## src/rtl/icache_ctrl_pkg.sv

```systemverilog
// Shared definitions for the instruction cache controller slice.
//  - XLEN_DEF     : address width used across the fetch/Imem interface
//  - MEM_TAG_W    : width of memory bus transaction tags
//  - BUS_COMMAND  : memory bus command encoding
//  - ICACHE_LINE  : one cache line as read out of the line array
//  - icache_state_e : controller FSM states
package icache_ctrl_pkg;

  localparam int unsigned XLEN_DEF  = 32;
  localparam int unsigned MEM_TAG_W = 4;
  localparam int unsigned BLOCK_W   = 64;
  // Widest tag possible (NUM_LINES >= 2); narrower tags are zero-extended into it.
  localparam int unsigned TAG_MAX_W = XLEN_DEF - 4;

  typedef enum logic [1:0] {
    BUS_NONE  = 2'd0,
    BUS_LOAD  = 2'd1,
    BUS_STORE = 2'd2
  } BUS_COMMAND;

  typedef struct packed {
    logic                 valid;
    logic [TAG_MAX_W-1:0] tag;
    logic [BLOCK_W-1:0]   data;
  } ICACHE_LINE;

  typedef enum logic {
    StIdle,
    StWait
  } icache_state_e;

endpackage

```

## src/rtl/icache_ctrl_if.sv

```systemverilog
// Tagged memory bus between the instruction cache and the memory arbiter.
//  master (cache)  : drives proc2Imem_command / proc2Imem_addr,
//                    receives Imem2proc_response / Imem2proc_data / Imem2proc_tag
//  slave  (memory) : the mirror view
interface icache_ctrl_if #(
  parameter int unsigned XLEN = icache_ctrl_pkg::XLEN_DEF
);
  import icache_ctrl_pkg::*;

  BUS_COMMAND             proc2Imem_command;
  logic [XLEN-1:0]        proc2Imem_addr;
  logic [MEM_TAG_W-1:0]   Imem2proc_response;
  logic [BLOCK_W-1:0]     Imem2proc_data;
  logic [MEM_TAG_W-1:0]   Imem2proc_tag;

  modport master (
    output proc2Imem_command, proc2Imem_addr,
    input  Imem2proc_response, Imem2proc_data, Imem2proc_tag
  );

  modport slave (
    input  proc2Imem_command, proc2Imem_addr,
    output Imem2proc_response, Imem2proc_data, Imem2proc_tag
  );

endinterface

```

## src/rtl/icache_ctrl_mem.sv

```systemverilog
// Direct-mapped line array for the instruction cache.
//  clock, reset : clock and synchronous active-high reset (clears valid bits only)
//  i_wr_*       : single fill write port (index, tag, 64-bit block)
//  i_rd_idx     : combinational read index
//  o_rd_line    : line at i_rd_idx, tag zero-extended to TAG_MAX_W
module icache_ctrl_mem
  import icache_ctrl_pkg::*;
#(
  parameter int unsigned NUM_LINES = 32,
  parameter int unsigned IDX_W     = $clog2(NUM_LINES),
  parameter int unsigned TAG_W     = 24
) (
  input  logic               clock,
  input  logic               reset,
  input  logic               i_wr_en,
  input  logic [IDX_W-1:0]   i_wr_idx,
  input  logic [TAG_W-1:0]   i_wr_tag,
  input  logic [BLOCK_W-1:0] i_wr_data,
  input  logic [IDX_W-1:0]   i_rd_idx,
  output ICACHE_LINE         o_rd_line
);

  logic [NUM_LINES-1:0] r_valid;
  logic [TAG_W-1:0]     r_tag  [NUM_LINES];
  logic [BLOCK_W-1:0]   r_data [NUM_LINES];

  always_ff @(posedge clock) begin
    if (reset) begin
      r_valid <= '0;
    end else if (i_wr_en) begin
      r_valid[i_wr_idx] <= 1'b1;
    end
  end

  // Tag/data need no reset: they are only observed through a set valid bit.
  always_ff @(posedge clock) begin
    if (i_wr_en) begin
      r_tag[i_wr_idx]  <= i_wr_tag;
      r_data[i_wr_idx] <= i_wr_data;
    end
  end

  always_comb begin
    o_rd_line       = '0;
    o_rd_line.valid = r_valid[i_rd_idx];
    o_rd_line.tag   = TAG_MAX_W'(r_tag[i_rd_idx]);
    o_rd_line.data  = r_data[i_rd_idx];
  end

endmodule

```

## src/rtl/icache_ctrl.sv

```systemverilog
// Instruction cache controller: serves 64-bit blocks to fetch from a direct-mapped cache and
// refills misses over the tagged memory bus, one outstanding request at a time.
//  clock, reset      : clock and synchronous active-high reset
//  proc2Icache_addr  : fetch block address (bits [2:0] ignored)
//  Icache_data_out   : block for proc2Icache_addr, 0 when not valid
//  Icache_valid_out  : hit, or bypass of the block returning this cycle
//  icache_bus_idle   : no command on the memory bus this cycle
//  io_imem           : memory bus (master side)
module icache_ctrl
  import icache_ctrl_pkg::*;
#(
  parameter int unsigned NUM_LINES = 32,
  parameter int unsigned XLEN      = XLEN_DEF
) (
  input  logic               clock,
  input  logic               reset,
  input  logic [XLEN-1:0]    proc2Icache_addr,
  output logic [BLOCK_W-1:0] Icache_data_out,
  output logic               Icache_valid_out,
  output logic               icache_bus_idle,
  icache_ctrl_if.master      io_imem
);

  localparam int unsigned IDX_W = $clog2(NUM_LINES);
  localparam int unsigned TAG_W = XLEN - 3 - IDX_W;
  localparam int unsigned BLK_W = XLEN - 3;

  icache_state_e        r_state;
  logic [MEM_TAG_W-1:0] r_pend_tag;
  logic [BLK_W-1:0]     r_pend_blk;

  logic [BLK_W-1:0] w_blk;
  logic [IDX_W-1:0] w_idx;
  logic [TAG_W-1:0] w_tag;
  logic             w_unused_offset;
  ICACHE_LINE       w_line;
  logic             w_hit;
  logic             w_ret;
  logic             w_byp;
  logic             w_miss_req;

  assign w_blk           = proc2Icache_addr[XLEN-1:3];
  assign w_idx           = proc2Icache_addr[3 +: IDX_W];
  assign w_tag           = proc2Icache_addr[XLEN-1:3+IDX_W];
  assign w_unused_offset = ^proc2Icache_addr[2:0];

  icache_ctrl_mem #(
    .NUM_LINES (NUM_LINES),
    .IDX_W     (IDX_W),
    .TAG_W     (TAG_W)
  ) u_mem (
    .clock     (clock),
    .reset     (reset),
    .i_wr_en   (w_ret),
    .i_wr_idx  (r_pend_blk[IDX_W-1:0]),
    .i_wr_tag  (r_pend_blk[BLK_W-1:IDX_W]),
    .i_wr_data (io_imem.Imem2proc_data),
    .i_rd_idx  (w_idx),
    .o_rd_line (w_line)
  );

  assign w_hit = w_line.valid && (w_line.tag == TAG_MAX_W'(w_tag));
  // Pending tag is never 0, so an idle bus (tag 0) can never look like a return.
  assign w_ret = (r_state == StWait) && (io_imem.Imem2proc_tag == r_pend_tag);
  assign w_byp = w_ret && (w_blk == r_pend_blk);
  // Outputs are forced to their reset values while reset is held.
  assign w_miss_req = !reset && (r_state == StIdle) && !w_hit;

  always_comb begin
    Icache_valid_out = 1'b0;
    Icache_data_out  = '0;
    if (!reset) begin
      if (w_byp) begin
        Icache_valid_out = 1'b1;
        Icache_data_out  = io_imem.Imem2proc_data;
      end else if (w_hit) begin
        Icache_valid_out = 1'b1;
        Icache_data_out  = w_line.data;
      end
    end
  end

  always_comb begin
    io_imem.proc2Imem_command = BUS_NONE;
    io_imem.proc2Imem_addr    = '0;
    if (w_miss_req) begin
      io_imem.proc2Imem_command = BUS_LOAD;
      io_imem.proc2Imem_addr    = {w_blk, 3'b000};
    end
  end

  assign icache_bus_idle = (io_imem.proc2Imem_command == BUS_NONE);

  always_ff @(posedge clock) begin
    if (reset) begin
      r_state    <= StIdle;
      r_pend_tag <= '0;
      r_pend_blk <= '0;
    end else begin
      unique case (r_state)
        StIdle: begin
          if (w_miss_req && (io_imem.Imem2proc_response != '0)) begin
            r_state    <= StWait;
            r_pend_tag <= io_imem.Imem2proc_response;
            r_pend_blk <= w_blk;
          end
        end
        StWait: begin
          if (w_ret) begin
            r_state    <= StIdle;
            r_pend_tag <= '0;
          end
        end
        default: r_state <= StIdle;
      endcase
    end
  end

endmodule

```

## src/flat_wrapper.sv

```systemverilog
// flat-port wrapper written by rule: the top's interface ports become plain ports
module icache_ctrl_flat import icache_ctrl_pkg::*;
#(
  parameter int unsigned NUM_LINES = 32,
  parameter int unsigned XLEN      = XLEN_DEF
)
  (clock, reset, proc2Icache_addr, Icache_data_out, Icache_valid_out, icache_bus_idle, io_imem_proc2Imem_command, io_imem_proc2Imem_addr, io_imem_Imem2proc_response, io_imem_Imem2proc_data, io_imem_Imem2proc_tag);
  icache_ctrl_if #(.XLEN(XLEN)) io_imem_i ();
  input  logic clock;
  input  logic reset;
  input  logic [XLEN-1:0] proc2Icache_addr;
  output logic [BLOCK_W-1:0] Icache_data_out;
  output logic Icache_valid_out;
  output logic icache_bus_idle;
  output wire logic [$bits(io_imem_i.proc2Imem_command)-1:0] io_imem_proc2Imem_command;
  output wire logic [$bits(io_imem_i.proc2Imem_addr)-1:0] io_imem_proc2Imem_addr;
  input wire logic [$bits(io_imem_i.Imem2proc_response)-1:0] io_imem_Imem2proc_response;
  input wire logic [$bits(io_imem_i.Imem2proc_data)-1:0] io_imem_Imem2proc_data;
  input wire logic [$bits(io_imem_i.Imem2proc_tag)-1:0] io_imem_Imem2proc_tag;
  assign io_imem_proc2Imem_command = io_imem_i.proc2Imem_command;
  assign io_imem_proc2Imem_addr = io_imem_i.proc2Imem_addr;
  assign io_imem_i.Imem2proc_response = io_imem_Imem2proc_response;
  assign io_imem_i.Imem2proc_data = io_imem_Imem2proc_data;
  assign io_imem_i.Imem2proc_tag = io_imem_Imem2proc_tag;
  icache_ctrl #(.NUM_LINES(NUM_LINES), .XLEN(XLEN)) u_core (.clock(clock), .reset(reset), .proc2Icache_addr(proc2Icache_addr), .Icache_data_out(Icache_data_out), .Icache_valid_out(Icache_valid_out), .icache_bus_idle(icache_bus_idle), .io_imem(io_imem_i));
endmodule
```

## config.mk

```make
export PLATFORM = ihp-sg13g2
export DESIGN_NAME = icache_ctrl_flat
export DESIGN_NICKNAME = d
export VERILOG_FILES = /design/src/rtl/icache_ctrl_pkg.sv /design/src/rtl/icache_ctrl_if.sv /design/src/rtl/icache_ctrl_mem.sv /design/src/rtl/icache_ctrl.sv /design/src/flat_wrapper.sv
export SDC_FILE = /design/constraint.sdc
export NUM_CORES = 2
export LEC_CHECK = 0
export BUFFER_PORTS_ARGS = -buffer_cell sg13g2_buf_4
export CAP_MARGIN = 25
export CORE_MARGIN = 20
export CORE_UTILIZATION = 39
export CTS_CLUSTER_SIZE = 5
export DETAILED_ROUTE_END_ITERATION = 8
export SYNTH_ARGS = -nofsm -noshare
export SYNTH_HDL_FRONTEND = slang
export SYNTH_HIERARCHICAL = 1
export SYNTH_SLANG_ARGS = --single-unit
```

## constraint.sdc

```tcl
create_clock -name clock -period 3.2 [get_ports clock]
set_input_delay 0.64 -clock clock [delete_from_list [all_inputs] [get_ports clock]]
set_output_delay 0.64 -clock clock [all_outputs]
set_load 0.05 [all_outputs]
```

* Yosys cells after proc, flatten, opt, wreduce, memory -nomap -nowiden
Memory sizes are Yosys's and may differ from the RTL's.
Index checks and enable logic that the tools add are counted.
** Word-level totals
- Register bits after elaboration :: 66
- Latch bits :: 0
- Memory bits (writable) :: 2816
- ROM bits :: 0
- Input port bits :: 106
- Output and inout port bits :: 100
- Word-level logic and storage cells :: 49
- Memories :: 2
** Memory list
- u_core.u_mem.r_data :: depth 32, bits a word 64, rd ports 1, clocked after memory_dff 0, write ports 1, RTL line icache_ctrl_mem.sv:25 : logic [BLOCK_W-1:0] r_data [NUM_LINES];
- u_core.u_mem.r_tag :: depth 32, bits a word 24, rd ports 1, clocked after memory_dff 0, write ports 1, RTL line icache_ctrl_mem.sv:24 : logic [TAG_W-1:0] r_tag [NUM_LINES];
** Cells by class
- Add/sub/neg operators :: 0
- Multipliers :: 0
- Div/mod/pow operators :: 0
- Magnitude comparators :: 3
- Equal/unequal tests :: 5
- Shifts and indexed selects :: 0
- Mux-type cells :: 20
- Bitwise gates (word level) :: 2
- Reduce and logical (&&, ||, !) cells :: 13
** Operators by type and width (number)
- $mux W64 :: 3
- $mux W32 :: 1
- $or A32 B32 Y32 :: 1
- $eq A29 B29 Y1 :: 1
- $eq A24 B24 Y1 :: 1
- $lt A5 B6 Y1 const B :: 2
- $mux W1 :: 10
- $mux W4 :: 2
- $pmux W4 S2 :: 1
- $logic_and A1 B1 Y1 :: 7
- $bmux W1 S5 :: 1
- $demux W1 S5 :: 1
- $ge A5 B1 Y1 const B :: 1
- $eq A4 B4 Y1 :: 1
- $ne A2 B2 Y1 const B :: 2
- $reduce_and A2 Y1 :: 2
- $reduce_bool A4 Y1 :: 1
- $logic_not A1 Y1 :: 2
- $logic_not A2 Y1 :: 1
- $pmux W1 S2 :: 1
- $not A1 Y1 :: 1

* Depth between registers and ports, before layout
- Depth after elaboration :: 8
- Depth in mapped cells :: 18
- Gate-level depth less buffers :: 11

* Modules after synthesis
Netlist, hierarchy kept.
** Modules (own cells, without submodules)
- icache_ctrl_mem :: times used 1, cells each 8235, area each 244428.7 um^2, sequential area each 139520.1 um^2
- icache_ctrl :: times used 1, cells each 501, area each 6511.9 um^2, sequential area each 1665.6 um^2

* Worst setup path before layout
Ideal clock, no wire load.
- Path kind :: input to output
- From :: input proc2Icache_addr[5]
- To :: output Icache_data_out[56]
- Arrival :: 2707 ps
- Data required time :: 2560 ps
- Slack :: -147 ps
- Stages on the path :: 15
- Buffers on the path :: 6
- Cell sequence :: buf_8 > buf_4 > buf_4 > mux4_1 > mux4_1 > mux2_1 > xnor2_1 > nand4_1 > nor4_2 > and2_1 > buf_8 > buf_16 > buf_16 > nand3_1 > a21oi_1
** RTL lines
- start: declaration :: RTL line flat_wrapper.sv:11 : input logic [XLEN-1:0] proc2Icache_addr;
- end: declaration :: RTL line flat_wrapper.sv:12 : output logic [BLOCK_W-1:0] Icache_data_out;

==> impl_metrics.json <==
{
  "crit_chain": "buf_4 > buf_2 > buf_2 > mux4_1 > mux4_1 > mux2_1 > xnor2_1 > nand4_1 > buf_4 > nor4_2 > and2_2 > buf_16 > buf_16 > nor2b_2 > buf_8 > buf_16 > and2_1 > buf_4",
  "core_sq_mm": 0.639,
  "max_cap_violations": 0,
  "syn_to_final_growth_pct": 25.4,
  "hp-class": "in -> reg",
  "rsz0062_at_grt": "true",
  "cp_data_arrival_time_ns": 3.14,
  "die_x_um": 842,
  "synth_top_area_share": 0.563,
  "cts_max_level": 7,
  "clock_latency_ns": 0.56,
  "power_frac_comb": 0.036,
  "nNetsFinal": 13300,
  "track_usage": 0.103,
  "netlist_area_sq_mm": 0.251,
  "synth_cell_type_count": 40,
  "vdd_drop_max_mv": 8.53,
  "synth_warnings": 5,
  "wl_mm": 578,
  "routabilityCongestion": 0.471,
  "n_tap_cell": 0,
  "final_util": 0.492,
  "n_fill_cell": 32900,
  "rows": 211,
  "period_needed_ns": 3.78,
  "drtPass1Iterations": 5,
  "pwr_density_cell_mw_per_mm2": 338,
  "drt_iter0_drc": 4146,
  "avgSynthCellArea_sq_um": 28.7,
  "clkPwrFrac": 0.493,
  "power.leakage_uw": 23.0,
  "grt_pass1_wl_mm": 817,
  "clk_pin_slew_ns": 0.02,
  "drtAntennaViolNets": 0,
  "yosys.area.top_type": "dfrbpq_1",
  "synth_flop_cell": "dfrbpq_1",
  "setup_violations": 96,
  "failed_checks": "max-fanout violations, negative setup slack",
  "critPathSlowestCell": "and2_2",
  "yosys-top-cells-area": "dfrbpq_1 56%, mux2_1 21%, mux4_1 11%",
  "worst_slack_ns": -0.580,
  "cts_tree": "built",
  "seq_power_share": 0.470,
  "antenna_found_initial": 8,
  "hold_viol": 0,
  "slew_violations": 0,
  "critPathBufInv": 9,
  "avgViaCountPerCell": 6.20,
  "io_pins": 206,
  "drc": 0,
  "finalPower_uw": 106000,
  "crit_family": "buffers and inverters",
  "grt_overflow": 0,
  "wl_per_cell_um": 43.6,
  "ys_seq_area_frac": 0.563,
  "final_cell_mix": "2937 x mux2_1, 2882 x tiehi, 2879 x dfrbpq_1",
  "p_sw_uw": 16700,
  "grt_pass1_vias": 90200,
  "cts_inserted_buffers": 774,
  "grt_max_degree": 17,
  "setup_tns_ns": -49.22,
  "cp-start-kind": "primary input",
  "drive_above_1_share": 0.135,
  "clock_tree.root_cell": "buf_16",
  "slew_headroom": 0.763,
  "die_h_um": 842,
  "ys_ff_latch": 2882,
  "start_util": 0.393,
  "multi_input_area_sq_mm": 0.0929,
  "tightest_slew_ns": 0.594,
  "cp-end-kind": "primary output",
  "intPower_uw": 89700,
  "status": "finished, violations left",
  "hpwl_mm": 425,
  "cpPeakStageDelay_ns": 0.23,
  "worstPathRequired_ns": 2.56,
  "vias": 82300,
  "clock_path_buffers": 5,
  "worst_hold_slack_ns": 0.292,
  "fmax_mhz": 265,
  "fanout_violations": 6,
  "skew_ns": 0.0200,
  "final_common_cell": "mux2_1",
  "seq_area_sq_mm": 0.141,
  "die-area_sq_mm": 0.709,
  "clkSinkCount": 2882,
  "portBuffers": 198,
  "p_sw_frac": 0.157,
  "synthCells": 8736,
  "criticalPathCategory": "in -> out",
  "finalCritPeriodShare": 1.18,
  "path_max_fanout": 8
}
worst reg2reg max path: cells and delay by family (launching register included):
kind                      cells  stage delay (ns)
AOI/OAI and AO/OA             3             0.25
xor gates and xnor gates      1             0.08
buffers and inverters        12             0.99
DFF                           1             0.18
muxes                         2             0.35
and+or+nand+nor               4             0.67
metal layers:
layer   vias to the layer above  share of wire  routed length (um)  track usage
Metal2                    39700           0.52              301000        0.240
Metal4                       14          0.020               11500      0.00271
Metal5                        -        0.00023                 135            0
Metal3                     1213           0.46              266000        0.174
Metal1                    41400              -                   -            -
stage by stage:
stage / instance area, sq um / worst slack (ns) / instances
after detailed placement: 275000 / -1.18 / 12400
final: 315000 / -0.580 / 13300
after floorplan: 272000 / 0.00372 / 11600
after global routing: 315000 / -0.765 / 13300
after global placement: 275000 / -0.964 / 12400
after CTS: 315000 / -0.650 / 13300
sequential cells by signal, summed over array words and instances (netlist names):
name,cells
u_core/u_mem/r_data,2048
u_core/u_mem/r_tag,768
u_core/r_pend_tag,4
u_core/r_state,1
u_core/r_pend_blk,29
u_core/u_mem/r_valid,32
power by group through the flow:
| stage | Sequential, uW | Combinational (uW) | Clock, uW |
|---|---|---|---|
| after floorplan | 50300 | 2780 | 0 |
| after global placement | 50400 | 3690 | 0 |
| after detailed placement | 50400 | 3730 | 0 |
| after CTS | 50000 | 3810 | 52500 |
| after global routing | 50100 | 4160 | 54100 |
| final | 50000 | 3880 | 52500 |
synth_stat cells, drive strengths merged, types with 9 or more instances:
cell	instances
o21ai	55
a22oi	95
and2	228
a21oi	267
buf	1009
inv	24
dfrbpq	2882
xnor2	54
nand2b	39
mux2	2938
or4	9
nor2	122
nand4	13
nand2	117
mux4	749
nand3	78
cells by family after synthesis:
family	share of synthesized area
flops	0.563
buf+inv	0.0685
simple gates	0.0227
xor+xnor	0.00330
mux	0.326
other cells	0.000116
compound gates	0.0165
final cells by class:
| cell class | instances | area share |
|---|---|---|
| Antenna cell | 3 | 0.0000519 |
| Inverter | 24 | 0.000513 |
| Clock buffer | 838 | 0.121 |
| Multi-Input combinational cell | 4817 | 0.295 |
| Timing Repair Buffer | 1821 | 0.0681 |
| Sequential cell | 2882 | 0.449 |
| Tie cell | 2890 | 0.0666 |
worst paths after layout:
path / end / cells after the start / slack (ns) / start
worst max-delay path: io_imem_proc2Imem_addr[31] / 18 / -0.58 / proc2Icache_addr[6]
worst min register to register: u_core/u_mem/r_valid[3]$_SDFFE_PP0P_ / 2 / 0.30 / u_core/u_mem/r_valid[3]$_SDFFE_PP0P_
worst max register to register: u_core/r_pend_blk[5]$_SDFFE_PP0P_ / 22 / 0.53 / u_core/u_mem/r_tag[31][14]$_DFFE_PP_
worst min-delay path: u_core/r_pend_tag[3]$_SDFFE_PP0P_ / 3 / 0.29 / io_imem_Imem2proc_response[3]
repair_timing:
item | in CTS | in global routing
resized for setup | 170 | 35
endpoints found under the hold margin | 0 | 1
setup buffers | 42 | 3
pin swaps | 110 | 18
hold buffers | 0 | 1
setup endpoints to repair | 96 | 129
(Power assumes the default switching activity.)
